==> src/rtl/wave_fetch_sequencer_pkg.sv <==
// -----------------------------------------------------------------------------
// wave_fetch_sequencer_pkg
//
// Purpose : Shared definitions for the waveform fetch sequencer.
//           - FSM state encoding of the fetch sequencer
//           - Waveform table (memory channel) select constants
//           - Default widths and table depth
//
// Ports   : none (package)
// -----------------------------------------------------------------------------
package wave_fetch_sequencer_pkg;

    // Default geometry of the waveform tables and the phase accumulator.
    localparam int unsigned SIZE_DEF    = 12;    // sample width in bits
    localparam int unsigned LOGSIZE_DEF = 10;    // table address width
    localparam int unsigned N_DEF       = 1024;  // table depth, 2**LOGSIZE_DEF
    localparam int unsigned ACC_W_DEF   = 24;    // phase accumulator width

    // Table select as seen on mem_channel.
    localparam logic CH_SINE = 1'b0;
    localparam logic CH_TRI  = 1'b1;

    // Fetch sequencer states.
    //   ST_IDLE  : waiting for an enabled tick
    //   ST_ISSUE : read strobe on the memory interface
    //   ST_WAIT  : memory returns the sample; captured on the way out
    typedef enum logic [1:0] {
        ST_IDLE  = 2'd0,
        ST_ISSUE = 2'd1,
        ST_WAIT  = 2'd2
    } fetch_state_e;

endpackage : wave_fetch_sequencer_pkg

==> src/rtl/wave_fetch_sequencer_phase_accumulator.sv <==
// -----------------------------------------------------------------------------
// wave_fetch_sequencer_phase_accumulator
//
// Purpose : Phase accumulator of the waveform generator. Holds the running
//           phase, advances it by the tuning word once per completed fetch,
//           and exposes the top logsize bits as the table index.
//
// Ports   :
//   clk        in   system clock
//   rst_n      in   asynchronous active-low reset (phase -> 0)
//   clr_i      in   synchronous clear; wins over advance_i
//   advance_i  in   add tune_i to the phase on this edge
//   tune_i     in   phase increment, unsigned, ACC_W bits
//   addr_o     out  table index = acc[ACC_W-1 -: logsize]
// -----------------------------------------------------------------------------
module wave_fetch_sequencer_phase_accumulator
    import wave_fetch_sequencer_pkg::*;
#(
    parameter int unsigned ACC_W   = ACC_W_DEF,
    parameter int unsigned logsize = LOGSIZE_DEF
) (
    input  logic               clk,
    input  logic               rst_n,
    input  logic               clr_i,
    input  logic               advance_i,
    input  logic [ACC_W-1:0]   tune_i,
    output logic [logsize-1:0] addr_o
);

    logic [ACC_W-1:0] acc_q;
    logic [ACC_W-1:0] acc_d;

    // Clear has priority so a phase reset requested on the completion cycle
    // of a fetch is not lost to that fetch's accumulate. The add wraps
    // modulo 2**ACC_W by truncation, which also wraps the table index from
    // N-1 to 0 without any special case.
    always_comb begin
        // NOTE: assign a default before any branch so every path drives
        // acc_d; a missing default in always_comb infers a latch.
        acc_d = acc_q;
        if (clr_i) begin
            acc_d = '0;
        end else if (advance_i) begin
            acc_d = acc_q + tune_i;
        end
    end

    always_ff @(posedge clk or negedge rst_n) begin
        // NOTE: clocked state uses non-blocking assignments only, so every
        // register samples its inputs from before the edge.
        if (!rst_n) begin
            acc_q <= '0;
        end else begin
            acc_q <= acc_d;
        end
    end

    // Integer part of the phase selects the table entry.
    assign addr_o = acc_q[ACC_W-1 -: logsize];

endmodule : wave_fetch_sequencer_phase_accumulator

==> src/rtl/wave_fetch_sequencer.sv <==
// -----------------------------------------------------------------------------
// wave_fetch_sequencer
//
// Purpose : Initiator side of the waveform-memory read interface. Each
//           enabled sample-rate tick fetches one sample from the selected
//           table at the current phase, registers it for the DAC path with
//           a one-cycle valid strobe, and then advances the phase.
//
//           Timing, tick sampled in cycle 0:
//             cycle 1 : ISSUE, mem_read high, address/channel stable
//             cycle 2 : WAIT, mem_sample valid, captured at end of cycle
//             cycle 3 : IDLE, dac_valid high; a new tick here is accepted
//
// Ports   :
//   clk          in   system clock, rising edge
//   rst_n        in   asynchronous active-low reset
//   enable       in   1 = accept ticks; 0 = finish in-flight fetch, then idle
//   tick         in   one-cycle sample-rate strobe
//   wave_sel     in   table select for the next fetch (0 sine, 1 triangle)
//   tune         in   phase increment per sample, unsigned
//   phase_clr    in   synchronous clear of the phase accumulator
//   mem_read     out  read strobe to memory (high only in ISSUE)
//   mem_channel  out  table select to memory
//   mem_address  out  table address to memory
//   mem_sample   in   memory data, valid one cycle after mem_read
//   dac_data     out  last fetched sample
//   dac_valid    out  one-cycle pulse when dac_data updates
//   busy         out  high in ISSUE and WAIT
//   overrun      out  sticky: an enabled tick arrived while busy
// -----------------------------------------------------------------------------
module wave_fetch_sequencer
    import wave_fetch_sequencer_pkg::*;
#(
    parameter int unsigned N       = N_DEF,
    parameter int unsigned size    = SIZE_DEF,
    parameter int unsigned logsize = LOGSIZE_DEF,
    parameter int unsigned ACC_W   = ACC_W_DEF
) (
    input  logic               clk,
    input  logic               rst_n,
    input  logic               enable,
    input  logic               tick,
    input  logic               wave_sel,
    input  logic [ACC_W-1:0]   tune,
    input  logic               phase_clr,
    output logic               mem_read,
    output logic               mem_channel,
    output logic [logsize-1:0] mem_address,
    input  logic [size-1:0]    mem_sample,
    output logic [size-1:0]    dac_data,
    output logic               dac_valid,
    output logic               busy,
    output logic               overrun
);

    // The table index is a straight bit slice of the phase, which only
    // covers the whole table when the depth is an exact power of two.
    if (N != (32'd1 << logsize)) begin : g_bad_depth
        $error("wave_fetch_sequencer: N must equal 2**logsize");
    end

    if (ACC_W <= logsize) begin : g_bad_acc
        $error("wave_fetch_sequencer: ACC_W must exceed logsize");
    end

    // -------------------------------------------------------------------------
    // State and registered outputs
    // -------------------------------------------------------------------------
    fetch_state_e       state_q,       state_d;
    logic [logsize-1:0] mem_address_q, mem_address_d;
    logic               mem_channel_q, mem_channel_d;
    logic [size-1:0]    dac_data_q,    dac_data_d;
    logic               dac_valid_q,   dac_valid_d;
    logic               overrun_q,     overrun_d;

    // Strobe to the accumulator: one accumulate per completed fetch.
    logic               acc_advance;
    logic [logsize-1:0] phase_addr;

    // An enabled tick; with enable low ticks are invisible, so they neither
    // start a fetch nor count as an overrun.
    logic               tick_en;
    assign tick_en = tick & enable;

    // -------------------------------------------------------------------------
    // Phase accumulator
    // -------------------------------------------------------------------------
    // tune is only looked at on the completion edge, so changes while busy
    // take effect for the accumulate of the fetch in flight and nothing
    // earlier. phase_clr does not touch mem_address_q, so a fetch already
    // in flight keeps its latched address.
    wave_fetch_sequencer_phase_accumulator #(
        .ACC_W   (ACC_W),
        .logsize (logsize)
    ) u_phase_acc (
        .clk       (clk),
        .rst_n     (rst_n),
        .clr_i     (phase_clr),
        .advance_i (acc_advance),
        .tune_i    (tune),
        .addr_o    (phase_addr)
    );

    // -------------------------------------------------------------------------
    // Next-state and datapath control
    // -------------------------------------------------------------------------
    always_comb begin
        state_d       = state_q;
        mem_address_d = mem_address_q;
        mem_channel_d = mem_channel_q;
        dac_data_d    = dac_data_q;
        dac_valid_d   = 1'b0;
        overrun_d     = overrun_q;
        acc_advance   = 1'b0;

        unique case (state_q)
            ST_IDLE: begin
                if (tick_en) begin
                    // Address and channel are latched here and held through
                    // ISSUE and WAIT, so later wave_sel or phase changes do
                    // not disturb the fetch in flight.
                    state_d       = ST_ISSUE;
                    mem_address_d = phase_addr;
                    mem_channel_d = wave_sel;
                end
            end

            ST_ISSUE: begin
                state_d = ST_WAIT;
            end

            ST_WAIT: begin
                // Memory data is valid during this cycle only.
                state_d     = ST_IDLE;
                dac_data_d  = mem_sample;
                dac_valid_d = 1'b1;
                acc_advance = 1'b1;
            end

            default: begin
                state_d = ST_IDLE;
            end
        endcase

        // A tick that cannot be served is dropped and remembered.
        if (tick_en && (state_q != ST_IDLE)) begin
            overrun_d = 1'b1;
        end
    end

    always_ff @(posedge clk or negedge rst_n) begin
        if (!rst_n) begin
            state_q       <= ST_IDLE;
            mem_address_q <= '0;
            mem_channel_q <= CH_SINE;
            dac_data_q    <= '0;
            dac_valid_q   <= 1'b0;
            overrun_q     <= 1'b0;
        end else begin
            state_q       <= state_d;
            mem_address_q <= mem_address_d;
            mem_channel_q <= mem_channel_d;
            dac_data_q    <= dac_data_d;
            dac_valid_q   <= dac_valid_d;
            overrun_q     <= overrun_d;
        end
    end

    // -------------------------------------------------------------------------
    // Outputs
    // -------------------------------------------------------------------------
    // mem_read and busy decode the state register directly, so an
    // asynchronous reset drops them in the same instant as the state.
    assign mem_read    = (state_q == ST_ISSUE);
    assign busy        = (state_q != ST_IDLE);
    assign mem_channel = mem_channel_q;
    assign mem_address = mem_address_q;
    assign dac_data    = dac_data_q;
    assign dac_valid   = dac_valid_q;
    assign overrun     = overrun_q;

endmodule : wave_fetch_sequencer

==> config.mk <==
export PLATFORM = asap7
export DESIGN_NAME = wave_fetch_sequencer
export DESIGN_NICKNAME = d
export VERILOG_FILES = /design/src/rtl/wave_fetch_sequencer_pkg.sv /design/src/rtl/wave_fetch_sequencer_phase_accumulator.sv /design/src/rtl/wave_fetch_sequencer.sv
export SDC_FILE = /design/constraint.sdc
export NUM_CORES = 1
export LEC_CHECK = 0
export CAP_MARGIN = 20
export CORE_ASPECT_RATIO = 1.4
export CORE_MARGIN = 3
export CORE_UTILIZATION = 50
export CORNER = TC
export CTS_CLUSTER_SIZE = 8
export DETAILED_ROUTE_END_ITERATION = 8
export DONT_BUFFER_PORTS = 1
export GPL_ROUTABILITY_DRIVEN = 0
export PLACE_DENSITY = 0.7
export SLEW_MARGIN = 5
export SYNTH_ARGS = -nofsm -noshare
export SYNTH_HDL_FRONTEND = slang
export SYNTH_HIERARCHICAL = 1
export SYNTH_MINIMUM_KEEP_SIZE = 0
export SYNTH_SLANG_ARGS = --single-unit
==> constraint.sdc <==
# times in ps, capacitances in fF
create_clock -name clk -period 310 [get_ports clk]
set_input_delay 46.5 -clock clk [delete_from_list [all_inputs] [get_ports clk]]
set_output_delay 46.5 -clock clk [all_outputs]
set_load 1 [all_outputs]
## After elaboration in Yosys (flattened, before gate mapping)

Cells that the tools add are included.

- Flip-flop bits (word level): 51
- Bits in latches: 0
- Memory bits (writable): 0
- Bits in read-only memories: 0
- Memories kept: 0

- Add/subtract/negate cells: 1
- Multiply operators: 0
- Divide/modulo/power cells: 0
- Order comparisons: 0
- Equality and inequality tests: 3
- Shift operators: 0
- Muxes and demuxes: 5
- Bitwise gates (word level): 1
- Reduce and logical (&&, ||, !) cells: 5

Operators with widths:

| cell | count |
|---|---|
| $mux W24 | 2 |
| $add A24 B24 Y24 | 1 |
| $pmux W2 S2 | 1 |
| $reduce_bool A2 Y1 | 2 |
| $eq A2 B1 Y1 const B | 1 |
| $eq A2 B2 Y1 const B | 1 |
| $logic_not A2 Y1 | 1 |
| $mux W2 | 1 |
| $ne A2 B2 Y1 const B | 1 |
| $reduce_and A2 Y1 | 1 |
| $and A1 B1 Y1 | 1 |
| $logic_and A1 B1 Y1 | 1 |
| $mux W1 | 1 |

## Logic depth before layout (Yosys ltp)

Gate-level depths: netlist of the first run.

- Depth in word-level cells: 4
- Mapped depth: 10
- Gate-level depth less buffers: 10

## Hierarchy

Netlist of the first run, hierarchy kept.

Modules (own cells, without submodules):

| module | times used | cells each | area each (um^2) |
|---|---|---|---|
| wave_fetch_sequencer_phase_accumulator | 1 | 390 | 45.490 |
| wave_fetch_sequencer | 1 | 116 | 17.190 |

## Least setup slack after synthesis of the first run

Ideal clock, no wire load.

- Kind: register to register
- Start: register u_phase_acc.acc_q[0]
- End: register u_phase_acc.acc_q[16]
- Arrival: 333.4 ps
- Setup slack: -32.1 ps
- Stages on the path, launching flop included: 11
- Path buffers: 0
- Clock period less this slack: 342.1 ps
- Path through: DFFASRHQNx1 -> INVx1 -> NAND2x1 -> FAx1 -> MAJx2 -> OA211x2 -> OR3x1 -> AO31x2 -> AO21x1 -> OA211x2 -> OR3x1

- Longest elaborated chain between the ends: 3

Ends and longest elaborated chain:

| item | line | text |
|---|---|---|
| from (decl) | wave_fetch_sequencer_phase_accumulator.sv:30 | `logic [ACC_W-1:0] acc_q;` |
| from (signal assigned) | wave_fetch_sequencer_phase_accumulator.sv:52 | `acc_q <= '0;` |
| from (signal assigned) | wave_fetch_sequencer_phase_accumulator.sv:54 | `acc_q <= acc_d;` |
| $add A24 B24 Y24 | wave_fetch_sequencer_phase_accumulator.sv:44 | `acc_d = acc_q + tune_i;` |
| $mux W24 | wave_fetch_sequencer_phase_accumulator.sv:43 | `end else if (advance_i) begin` |
| $mux W24 | wave_fetch_sequencer_phase_accumulator.sv:41 | `if (clr_i) begin` |

Every way passes these cells. The select of a mux whose other input is x is not followed.
A chain may end at the register's enable or synchronous reset.

## Final worst setup path of the first run

- Start: register u_phase_acc.acc_q[0]
- End: register u_phase_acc.acc_q[20]

The elaborated chain is that of the path after synthesis.

==> results.py, run 1 <==
metrics = {
    "synthesis": {
        "synth_area_per_cell_um2": 0.124,
        "async_flop_share_pct": 100,
        "synth.cell_area_um2": 62.7,
        "ys_warn_count": 33,
        "post-synth-top-area-fraction_pct": 30.8,
        "ys_seq_area_share_pct": 30.8,
        "yosysTopAreaCell": "DFFASRHQNx1_ASAP7_75t_R",
        "synthFlopType": "DFFASRHQNx1_ASAP7_75t_R",
        "synth.area.top_cells": "DFFASRHQNx1_ASAP7_75t_R 31%, AND2x2_ASAP7_75t_R 7.0%, XNOR2x2_ASAP7_75t_R 6.7%, AND3x1_ASAP7_75t_R 5.7%, AO21x1_ASAP7_75t_R 5.6%",
        "yosys.cell_types.count": 40,
        "netlist_instances": 506,
        "yosys_register_bits": 51,
    },
    "grt": {
        "first_global_vias": 4635,
        "global_route.overflow_total": 0,
        "grt_pass1_wl_mm": 2.33,
        "globalRouteTotalUtil_pct": 6.00,
        "grt_max_degree": 52,
    },
    "job": {
        "max_cap_viol_count": 0,
    },
    "worst_setup_path": {
        "critPathKind": "flip-flop to flip-flop",
        "worstPathRequired_ps": 365,
        "worstPathArrival_ps": 404,
        "worst_setup_path_start_kind": "flip-flop",
        "r2r_setup_slack_ps": -39,
        "worst_setup_path_end_kind": "flip-flop",
        "timing.rr.end": "u_phase_acc/acc_q[20]",
        "highest_net_fanout_along_the_worst_path": 3,
        "timing.reg2reg.worst_path_depth": 10,
        "worst_r2r_startpoint": "u_phase_acc/acc_q[0]",
    },
    "placed_design": {
        "dp_hpwl_mm": 1.21,
        "placedCellCount": 686,
        "port-buffer-count": 0,
        "worst_setup_slack_after_placement_ps": -37.6,
        "detailed_place.area_um2": 70.7,
    },
    "power_and_ir_drop": {
        "powerDensity_nw_per_um2": 6750,
        "worst_ir_drop_vdd_mv": 2.79,
        "total_leakage_power_nw": 62.2,
    },
    "timing": {
        "layout_min_cycle_time_ps": 349,
        "slew-limit-headroom_pct": 22.0,
        "finalMaxSlewViolations": 0,
        "achievable-frequency_mhz": 2860,
        "worstMarginPinSlew_ps": 250,
        "grt_setup_unrepaired": "true",
        "hold_viol": 0,
        "timing.final.ws_setup_ps": -39.1,
        "final-setup-viol-count": 16,
        "worst_hold_slack_ps": 7.07,
        "post-route-period-util_pct": 113,
        "finalClockSkew_ps": 5.49,
    },
    "worst_hold_path": {
        "hold_path_class": "input pin to flip-flop",
        "hold-path-endpoint": "mem_channel",
        "worstHoldPathCells": 2,
        "hp-start": "wave_sel",
    },
    "drt": {
        "drt_pass1_iterations": 4,
        "antenna_left": 0,
        "vias_per_cell": 6.81,
        "route.detailed.wl_per_inst_um": 2.10,
        "routed_wirelength_mm": 1.51,
        "num_vias": 4893,
        "detail_route.iter0.violations": 120,
        "drc": 0,
    },
    "floorplanning": {
        "die_area_um2": 298,
        "initial_standard_cell_utilization_of_the_core_pct": 51.5,
        "fp-row-count": 48,
        "core_um2": 122,
        "num_ports": 69,
        "die_height_um": 19.2,
        "fp.dieW_um": 15.5,
    },
    "clocking": {
        "clock_latency_ps": 61,
        "tritoncts": "built",
        "cts_max_level": 2,
        "cts.clk_slew.worst_paths_ps": 30,
        "clockRootBuffer": "BUFx4_ASAP7_75t_R",
        "clkSinkCount": 51,
        "cts_bufs_inserted": 5,
        "cts.path.max_buffers": 2,
    },
    "outcome": {
        "run_status": "finished with violations",
        "violated_checks": "negative setup slack",
    },
    "finish": {
        "area_growth_pct": 17.4,
        "final_core_util_pct": 60.4,
        "drive_above_1_share_pct": 40.0,
        "final_area_um2": 73.6,
        "antennaDiodeCount": 0,
        "instances_no_fill": 718,
        "finish.net_count": 664,
    },
}
registers in the layout, indices dropped and copies added, names as in the netlist:
| register | count |
|---|---|
| overrun | 1 |
| mem_channel | 1 |
| dac_valid | 1 |
| mem_address | 10 |
| state_q | 2 |
| dac_data | 12 |
| u_phase_acc/acc_q | 24 |
Yosys cell counts (9+ instances only):
cell type	instances
DFFASRHQNx1_ASAP7_75t_R	51
OA21x2_ASAP7_75t_R	15
XNOR2x2_ASAP7_75t_R	26
AO21x1_ASAP7_75t_R	40
MAJx2_ASAP7_75t_R	9
AND3x1_ASAP7_75t_R	41
OR2x2_ASAP7_75t_R	9
INVx1_ASAP7_75t_R	72
OR3x1_ASAP7_75t_R	24
BUFx2_ASAP7_75t_R	23
AOI21x1_ASAP7_75t_R	10
OA211x2_ASAP7_75t_R	16
AND2x2_ASAP7_75t_R	50
NAND2x1_ASAP7_75t_R	20
AO221x1_ASAP7_75t_R	9
NOR2x1_ASAP7_75t_R	16
metal layers:
| layer | up-vias | track usage, % | wire [um] | share of wire, % |
|---|---|---|---|---|
| M2 | 2683 | 10.1 | 446 | 30 |
| M7 | - | 0 | 0 | 0 |
| M1 | 1884 | - | - | - |
| M4 | 60 | 2.73 | 166 | 11 |
| M3 | 266 | 13.6 | 795 | 53 |
| M6 | 0 | 0 | 0 | 0 |
| M5 | 0 | 2.66 | 101 | 6.7 |
cell type report:
class,count,area [um2]
Sequential cell,51,19.3
Tap cell,96,2.80
Inverter,79,3.60
Clock inverter,2,0.394
Clock buffer,6,0.583
Timing Repair Buffer,87,7.33
Multi-Input combinational cell,346,37.3
Fill cell,678,48.2
Tie cell,51,2.23
how the worst max path moves through the flow:
| stage | start | to | slack [ps] | depth (start not counted) |
|---|---|---|---|---|
| 6_report | u_phase_acc/acc_q[0] | u_phase_acc/acc_q[20] | -39 | 10 |
| 2_1_floorplan | u_phase_acc/acc_q[0] | u_phase_acc/acc_q[16] | -32 | 10 |
| 4_1_cts | u_phase_acc/acc_q[0] | u_phase_acc/acc_q[20] | -42 | 10 |
| 3_5_place_dp | u_phase_acc/acc_q[0] | u_phase_acc/acc_q[20] | -38 | 10 |
| 3_3_place_gp | u_phase_acc/acc_q[0] | u_phase_acc/acc_q[20] | -33 | 10 |
| 5_1_grt | u_phase_acc/acc_q[0] | u_phase_acc/acc_q[20] | -50 | 10 |
per-stage QoR:
stage | power (W) | setup TNS, ps
6_report | 0.000497 | -383
5_1_grt | 0.000516 | -545
4_1_cts | 0.000499 | -359
3_5_place_dp | 0.000387 | -358
3_3_place_gp | 0.000384 | -299
2_1_floorplan | 0.000350 | -236
logic make-up (layout without fill, tap and decap cells):
| group | count (synthesis) | in the layout | synth area share [%] |
|---|---|---|---|
| buffers and inverters | 107 | 174 | 9.65 |
| other | 2 | 51 | 0.140 |
| adder cells (fa/ha/maj) | 10 | 10 | 2.21 |
| AO/OA/AOI/OAI | 128 | 128 | 23.8 |
| XOR/XNOR | 32 | 32 | 8.26 |
| AND/OR/NAND/NOR | 176 | 176 | 25.1 |
| flip-flops | 51 | 51 | 30.8 |
cells in the final DEF, fill, tap and decap left out, types with 10 or more instances in the layout:
cell                     synthesis  final
OR3x1_ASAP7_75t_R               24     24
BUFx3_ASAP7_75t_R                1     68
DFFASRHQNx1_ASAP7_75t_R         51     51
XNOR2x2_ASAP7_75t_R             26     26
OA21x2_ASAP7_75t_R              15     15
NAND2x1_ASAP7_75t_R             20     20
OA211x2_ASAP7_75t_R             16     16
AOI21x1_ASAP7_75t_R             10     10
INVx1_ASAP7_75t_R               72     71
BUFx2_ASAP7_75t_R               23     20
AO21x1_ASAP7_75t_R              40     38
AND3x1_ASAP7_75t_R              41     41
NOR2x1_ASAP7_75t_R              16     16
TIEHIx1_ASAP7_75t_R              2     51
AND2x2_ASAP7_75t_R              50     49
where the power goes:
| group | internal, W | switching, W |
|---|---|---|
| sequential | 0.000168 | 0.0000159 |
| clock | 0.0000365 | 0.0000685 |
| combinational | 0.000105 | 0.000103 |
critical path: stages (launching register included):
cell                     delay (ps)
DFFASRHQNx1_ASAP7_75t_R          64
INVx1_ASAP7_75t_R                15
NAND2x1_ASAP7_75t_R              19
FAx1_ASAP7_75t_R                 26
MAJx2_ASAP7_75t_R                39
OA211x2_ASAP7_75t_R              33
OR3x1_ASAP7_75t_R                35
AO31x2_ASAP7_75t_R               26
AO21x1_ASAP7_75t_R               28
AND5x1_ASAP7_75t_R               25
OR4x1_ASAP7_75t_R                33
what timing repair did:
item,4_1_cts,5_1_grt
endpoints found under the hold margin,68,2
hold buffers,16,3
endpoints found under the setup margin,17,19
setup buffers,5,1
pin swaps,17,15
gates resized for setup,3,0
(Power assumes the default switching activity.)
==> run 2: changes to the inputs <==
- CAP_MARGIN: 20 -> 5
- REMOVE_ABC_BUFFERS: not set -> 1
==> run 2 against run 1 <==
  * The flow still finishes with violations (negative setup slack)
  * Critical path depth stayed put
  * Total power is 2.0% higher
  * Routed wire length is 3.1% higher
  * Critical path type unchanged
  * Critical endpoint is now u_phase_acc/acc_q[22]
  * Largest power group unchanged
==> results.py, run 2 (synthesis gave the netlist of run 1 again) <==
metrics = {
    "job": {
        "max_cap_viol_count": 0,
    },
    "power_and_ir_drop": {
        "total_power_of_the_final_layout_w": 0.000507,
        "worst_ir_drop_vdd_mv": 2.23,
        "powerDensity_nw_per_um2": 6890,
        "total_leakage_power_nw": 62.2,
    },
    "timing": {
        "worstMarginPinSlew_ps": 236,
        "grt_setup_unrepaired": "true",
        "finalClockSkew_ps": 5.51,
        "final-setup-viol-count": 18,
        "finalMaxSlewViolations": 0,
        "worst_hold_slack_ps": 8.67,
        "post-route-period-util_pct": 112,
        "layout_min_cycle_time_ps": 346,
        "timing.final.ws_setup_ps": -35.9,
        "slew-limit-headroom_pct": 26.3,
        "hold_viol": 0,
        "achievable-frequency_mhz": 2890,
    },
    "placed_design": {
        "placedCellCount": 678,
        "dp_hpwl_mm": 1.22,
        "port-buffer-count": 0,
    },
    "worst_setup_path": {
        "worst_setup_path_start_kind": "flip-flop",
        "worstPathArrival_ps": 404,
        "critPathKind": "flip-flop to flip-flop",
        "critPathTopFamily": "compound AO/OA/AOI/OAI gates",
        "critical_path.most_common_cell": "OA21x2_ASAP7_75t_R",
        "cp_slowest_cell": "DFFASRHQNx1_ASAP7_75t_R",
        "worst_setup_path_end_kind": "flip-flop",
        "worstPathRequired_ps": 368,
        "highest_net_fanout_along_the_worst_path": 4,
        "ordered_cell_list_for_the_critical_path": "INVx1 -> NAND2x1 -> FAx1 -> MAJx2 -> OA211x2 -> OA21x2 -> OA21x2 -> OA21x2 -> AO32x1 -> OR4x1",
        "path_depth": 10,
        "slowest_delay_ps": 65,
        "crit_buf_inv": 1,
        "timing.reg2reg.worst_path_depth": 10,
    },
    "floorplanning": {
        "fp-row-count": 48,
        "die_area_um2": 298,
        "fp.dieW_um": 15.5,
        "num_ports": 69,
        "initial_standard_cell_utilization_of_the_core_pct": 51.5,
        "core_um2": 122,
        "die_height_um": 19.2,
    },
    "clocking": {
        "cts_max_level": 2,
        "clockRootBuffer": "BUFx4_ASAP7_75t_R",
        "cts.clk_slew.worst_paths_ps": 35,
        "cts.path.max_buffers": 2,
        "clock_latency_ps": 62,
        "tritoncts": "built",
        "cts_bufs_inserted": 5,
        "clkSinkCount": 51,
    },
    "outcome": {
        "violated_checks": "negative setup slack",
        "run_status": "finished with violations",
    },
    "finish": {
        "drive_above_1_share_pct": 39.9,
        "instances_no_fill": 717,
        "final_core_util_pct": 60.4,
        "area_growth_pct": 17.4,
        "finish.net_count": 663,
        "layout_common_cells": "72 x INVx1_ASAP7_75t_R, 67 x BUFx3_ASAP7_75t_R, 51 x DFFASRHQNx1_ASAP7_75t_R, 51 x TIEHIx1_ASAP7_75t_R, 50 x AND2x2_ASAP7_75t_R",
        "number_of_flip_flops_in_the_largest_register": 24,
        "regMostFlops": "u_phase_acc/acc_q",
        "layout_commonest_cell": "INVx1_ASAP7_75t_R",
        "antennaDiodeCount": 0,
    },
    "drt": {
        "drc": 0,
        "vias_per_cell": 6.88,
        "detail_route.iter0.violations": 108,
        "num_vias": 4932,
        "drt_pass1_iterations": 4,
        "route.detailed.wl_per_inst_um": 2.17,
        "antenna_left": 0,
        "routed_wirelength_mm": 1.56,
    },
    "grt": {
        "globalRouteTotalUtil_pct": 6.08,
        "grt_max_degree": 52,
        "grt_pass1_wl_mm": 2.36,
        "first_global_vias": 4692,
        "global_route.overflow_total": 0,
    },
    "worst_hold_path": {
        "hold_path_class": "input pin to flip-flop",
        "worstHoldPathCells": 3,
    },
}
-- run 2: layout make-up --
class                      count  area [um2]
sequential                    51        19.3
tap                           96        2.80
timing repair buffer          86        7.25
inverter                      79        3.59
multi-input combinational    346        37.3
clock buffer                   5       0.510
clock inverter                 3       0.554
fill                         672        48.2
tie                           51        2.23
-- run 2: worst reg2reg max path, delay by kind of cell (launching register included) --
kind	cells	stage delay (ps)
flops	1	65
buf+inv	1	16
simple gates	2	51
fa+ha+maj	2	61
compound gates	5	150
-- run 2: report_power, final --
part,internal [W],switching (W),leakage [nW]
logic,0.000105,0.000105,53.3
clock network,0.0000366,0.0000760,1.03
registers,0.000168,0.0000155,7.88
total,0.000310,0.000197,62.2
-- run 2: worst paths after layout --
path / from / to / slack, ps
worst max register to register: u_phase_acc/acc_q[0] / u_phase_acc/acc_q[22] / -36
max in group asynchronous: rst_n / u_phase_acc/acc_q[11] / 237
min in group asynchronous: rst_n / dac_data[10] / 20
worst min register to register: overrun / overrun / 70
worst min-delay path: tune[23] / u_phase_acc/acc_q[23] / 9
worst max-delay path: u_phase_acc/acc_q[0] / u_phase_acc/acc_q[22] / -36
-- run 2: repair_timing --
item,CTS,global route
hold buffers,17,2
setup buffers,14,1
endpoints found under the setup margin,18,20
pin swaps,42,17
gates resized for setup,4,0
endpoints found under the hold margin,71,2
-- run 2: metrics by stage --
| step | area [um2] | setup slack (ps) | TNS [ps] |
|---|---|---|---|
| 5_1_grt | 73.6 | -41.8 | -486 |
| 6_report | 73.6 | -35.9 | -350 |
| 4_1_cts | 73.4 | -39.7 | -401 |
| 3_5_place_dp | 70.0 | -38.7 | -386 |
| 3_3_place_gp | 70.0 | -33.2 | -322 |
| 2_1_floorplan | 62.4 | -128 | -2051 |
-- run 2: per-layer routing --
metal  GRT usage (%)  wire [um]
M7                 0          0
M6                 0          0
M5              2.28         81
M4              2.43        160
M3              14.1        840
M2              10.5        474
==> run 3: changes to the inputs <==
- SYNTH_HIERARCHICAL: 1 -> not set
- SYNTH_MINIMUM_KEEP_SIZE: 0 -> not set
==> run 3 against run 2 <==
  * The flow still finishes with violations (negative setup slack)
  * Largest cell class unchanged
  * Global-route usage down 0.26 points
  * Total power down 3.7%
  * Register-to-register slack got worse by 11 ps
  * Critical endpoint is now u_phase_acc.acc_q[14]
  * Non-clock buffer count is 2 higher
==> results.py, run 3 <==
metrics = {
    "timing": {
        "finalMaxSlewViolations": 0,
        "slew-limit-headroom_pct": 23.2,
        "grt_setup_unrepaired": "true",
        "worst_hold_slack_ps": 3.84,
        "achievable-frequency_mhz": 2800,
        "layout_min_cycle_time_ps": 357,
        "hold_viol": 0,
        "timing.final.ws_setup_ps": -46.7,
        "setup-tns-final_ps": -377,
        "worstMarginPinSlew_ps": 246,
        "post-route-period-util_pct": 115,
        "final-setup-viol-count": 14,
        "finalClockSkew_ps": 5.72,
    },
    "worst_setup_path": {
        "worst_setup_path_end_kind": "flip-flop",
        "worstPathRequired_ps": 353,
        "worstPathArrival_ps": 400,
        "cp_slowest_cell": "DFFASRHQNx1_ASAP7_75t_R",
        "slowest_delay_ps": 65,
        "critPathTopFamily": "adder cells",
        "highest_net_fanout_along_the_worst_path": 4,
        "critPathKind": "flip-flop to flip-flop",
        "crit_buf_inv": 2,
        "ordered_cell_list_for_the_critical_path": "INVx1 -> NAND2x1 -> FAx1 -> MAJx2 -> MAJx2 -> AO21x2 -> NAND3x1 -> BUFx3 -> AO21x1 -> AO211x2 -> AND3x1",
        "worst_setup_path_start_kind": "flip-flop",
        "startpoint": "u_phase_acc.acc_q[0]",
        "critical_path.most_common_cell": "MAJx2_ASAP7_75t_R",
        "worst_r2r_startpoint": "u_phase_acc.acc_q[0]",
    },
    "drt": {
        "vias_per_cell": 6.82,
        "drt_pass1_iterations": 4,
        "antenna_left": 0,
        "drc": 0,
        "route.detailed.wl_per_inst_um": 2.06,
        "num_vias": 4880,
        "routed_wirelength_mm": 1.48,
        "detail_route.iter0.violations": 50,
    },
    "grt": {
        "first_global_vias": 4534,
        "global_route.overflow_total": 0,
        "grt_max_degree": 52,
        "globalRouteTotalUtil_pct": 5.82,
        "grt_pass1_wl_mm": 2.26,
    },
    "power_and_ir_drop": {
        "relative_contribution_of_combinational_cells_to_total_power_pct": 38.7,
        "total_leakage_power_nw": 64.3,
        "power.sequential.fraction_pct": 38.4,
        "internal_power_w": 0.000312,
        "worst_ir_drop_vdd_mv": 3.05,
        "power.share.clock_pct": 22.9,
        "powerDensity_nw_per_um2": 6600,
        "swShare_pct": 36.1,
        "power_switching_w": 0.000176,
    },
    "clocking": {
        "cts_bufs_inserted": 5,
        "cts.path.max_buffers": 2,
        "clkSinkCount": 51,
        "clock_latency_ps": 61,
        "tritoncts": "built",
        "clockRootBuffer": "BUFx4_ASAP7_75t_R",
        "cts.clk_slew.worst_paths_ps": 30,
        "cts_max_level": 2,
    },
    "finish": {
        "final_core_util_pct": 62.4,
        "layout_common_cells": "68 x BUFx3_ASAP7_75t_R, 63 x INVx1_ASAP7_75t_R, 51 x DFFASRHQNx1_ASAP7_75t_R, 51 x TIEHIx1_ASAP7_75t_R, 50 x AND2x2_ASAP7_75t_R",
        "regMostFlops": "u_phase_acc.acc_q",
        "layout_commonest_cell": "BUFx3_ASAP7_75t_R",
        "number_of_flip_flops_in_the_largest_register": 24,
        "antennaDiodeCount": 0,
        "area_growth_pct": 19.1,
        "finish.net_count": 664,
        "drive_above_1_share_pct": 40.5,
        "final.fill_count": 698,
        "final_area_um2": 73.9,
    },
    "placed_design": {
        "detailed_place.area_um2": 71.0,
        "port-buffer-count": 0,
        "dp_hpwl_mm": 1.21,
        "worst_setup_slack_after_placement_ps": -43.5,
    },
    "synthesis": {
        "yosys_register_bits": 51,
        "yosys.cell_types.count": 43,
        "yosys-top-cells-count": "64 x INVx1_ASAP7_75t_R, 51 x DFFASRHQNx1_ASAP7_75t_R, 50 x AND2x2_ASAP7_75t_R",
        "synthFlopType": "DFFASRHQNx1_ASAP7_75t_R",
        "synth.cell_area_um2": 62.1,
        "yosysTopAreaCell": "DFFASRHQNx1_ASAP7_75t_R",
        "synth_area_per_cell_um2": 0.125,
        "async_flop_share_pct": 100,
        "post-synth-top-area-fraction_pct": 31.1,
        "ys_warn_count": 1,
        "netlist_instances": 496,
        "ys_seq_area_share_pct": 31.1,
        "synth.most_common_cell": "INVx1_ASAP7_75t_R",
        "synth.area.top_cells": "DFFASRHQNx1_ASAP7_75t_R 31%, XNOR2x2_ASAP7_75t_R 7.2%, AND2x2_ASAP7_75t_R 7.0%, AND3x1_ASAP7_75t_R 6.1%, AO21x1_ASAP7_75t_R 6.1%",
    },
    "floorplanning": {
        "fp-row-count": 47,
        "die_area_um2": 296,
        "num_ports": 69,
        "fp.dieW_um": 15.4,
        "core_um2": 119,
        "die_height_um": 19.2,
        "initial_standard_cell_utilization_of_the_core_pct": 52.4,
    },
    "worst_hold_path": {
        "hold_path_class": "input pin to flip-flop",
        "hp-start": "enable",
    },
    "outcome": {
        "violated_checks": "negative setup slack",
        "run_status": "finished with violations",
    },
    "job": {
        "max_cap_viol_count": 0,
    },
}
==> run 3: per-stage QoR <==
stage,power (W),std cells
2_1_floorplan,0.000331,526
4_1_cts,0.000491,711
5_1_grt,0.000507,716
3_3_place_gp,0.000369,683
3_5_place_dp,0.000372,683
6_report,0.000488,716
==> run 3: path summary, 6_finish.rpt <==
path	endpoint	slack (ps)	cells past startpoint
max in group asynchronous	u_phase_acc.acc_q[4]	228	1
min in group asynchronous	mem_address[3]	23	1
hold / removal	overrun	4	2
setup reg to reg	u_phase_acc.acc_q[14]	-47	11
setup / recovery	u_phase_acc.acc_q[14]	-47	11
hold reg to reg	overrun	73	2
==> run 3: per-layer routing <==
metal / global-route usage, % / part of all wire (%) / wire, um / up-vias
M1: - / - / - / 1885
M2: 10.3 / 30 / 437 / 2635
M3: 13.1 / 52 / 767 / 293
M4: 2.06 / 10 / 153 / 65
M5: 2.67 / 8.0 / 118 / 2
M6: 0 / 0 / 0 / 0
M7: 0 / 0 / 0 / -
==> run 3: timing repair <==
item                                    4_1_cts  5_1_grt
gates resized for setup                       2        2
hold endpoints to repair                     65        2
setup buffers                                 5        3
hold buffers                                 15        2
endpoints found under the setup margin       18       19
pin swaps                                    22       18
==> run 3: worst register-to-register path, stage by stage, from the launching register on <==
cell and delay [ps]:
DFFASRHQNx1_ASAP7_75t_R 65, INVx1_ASAP7_75t_R 15, NAND2x1_ASAP7_75t_R 17, FAx1_ASAP7_75t_R 26, MAJx2_ASAP7_75t_R 36, MAJx2_ASAP7_75t_R 30, AO21x2_ASAP7_75t_R 32, NAND3x1_ASAP7_75t_R 23
BUFx3_ASAP7_75t_R 25, AO21x1_ASAP7_75t_R 21, AO211x2_ASAP7_75t_R 27, AND3x1_ASAP7_75t_R 24
==> run 3: layout make-up <==
| type | count | area (um2) | area share [%] |
|---|---|---|---|
| sequential | 51 | 19.3 | 26.1 |
| clock inverter | 2 | 0.190 | 0.256 |
| tie | 51 | 2.23 | 3.02 |
| tap | 94 | 2.74 | 3.71 |
| multi-input combinational | 356 | 38.1 | 51.5 |
| inverter | 68 | 3.06 | 4.14 |
| timing repair buffer | 88 | 7.63 | 10.3 |
| clock buffer | 6 | 0.685 | 0.927 |
==> run 3: cells by family after synthesis <==
kind of cell,share of synthesized area [%]
simple gates,27.3
xor+xnor,7.77
buf+inv,7.63
fa+ha+maj,2.86
other cells,0.0704
flops,31.1
compound gates,23.2
==> run 3: power by group through the flow <==
stage	registers, W	clock network [W]	logic [W]
2_1_floorplan	0.000194	0	0.000137
6_report	0.000187	0.000112	0.000189
5_1_grt	0.000189	0.000119	0.000200
3_3_place_gp	0.000192	0	0.000177
3_5_place_dp	0.000192	0	0.000179
4_1_cts	0.000188	0.000115	0.000189
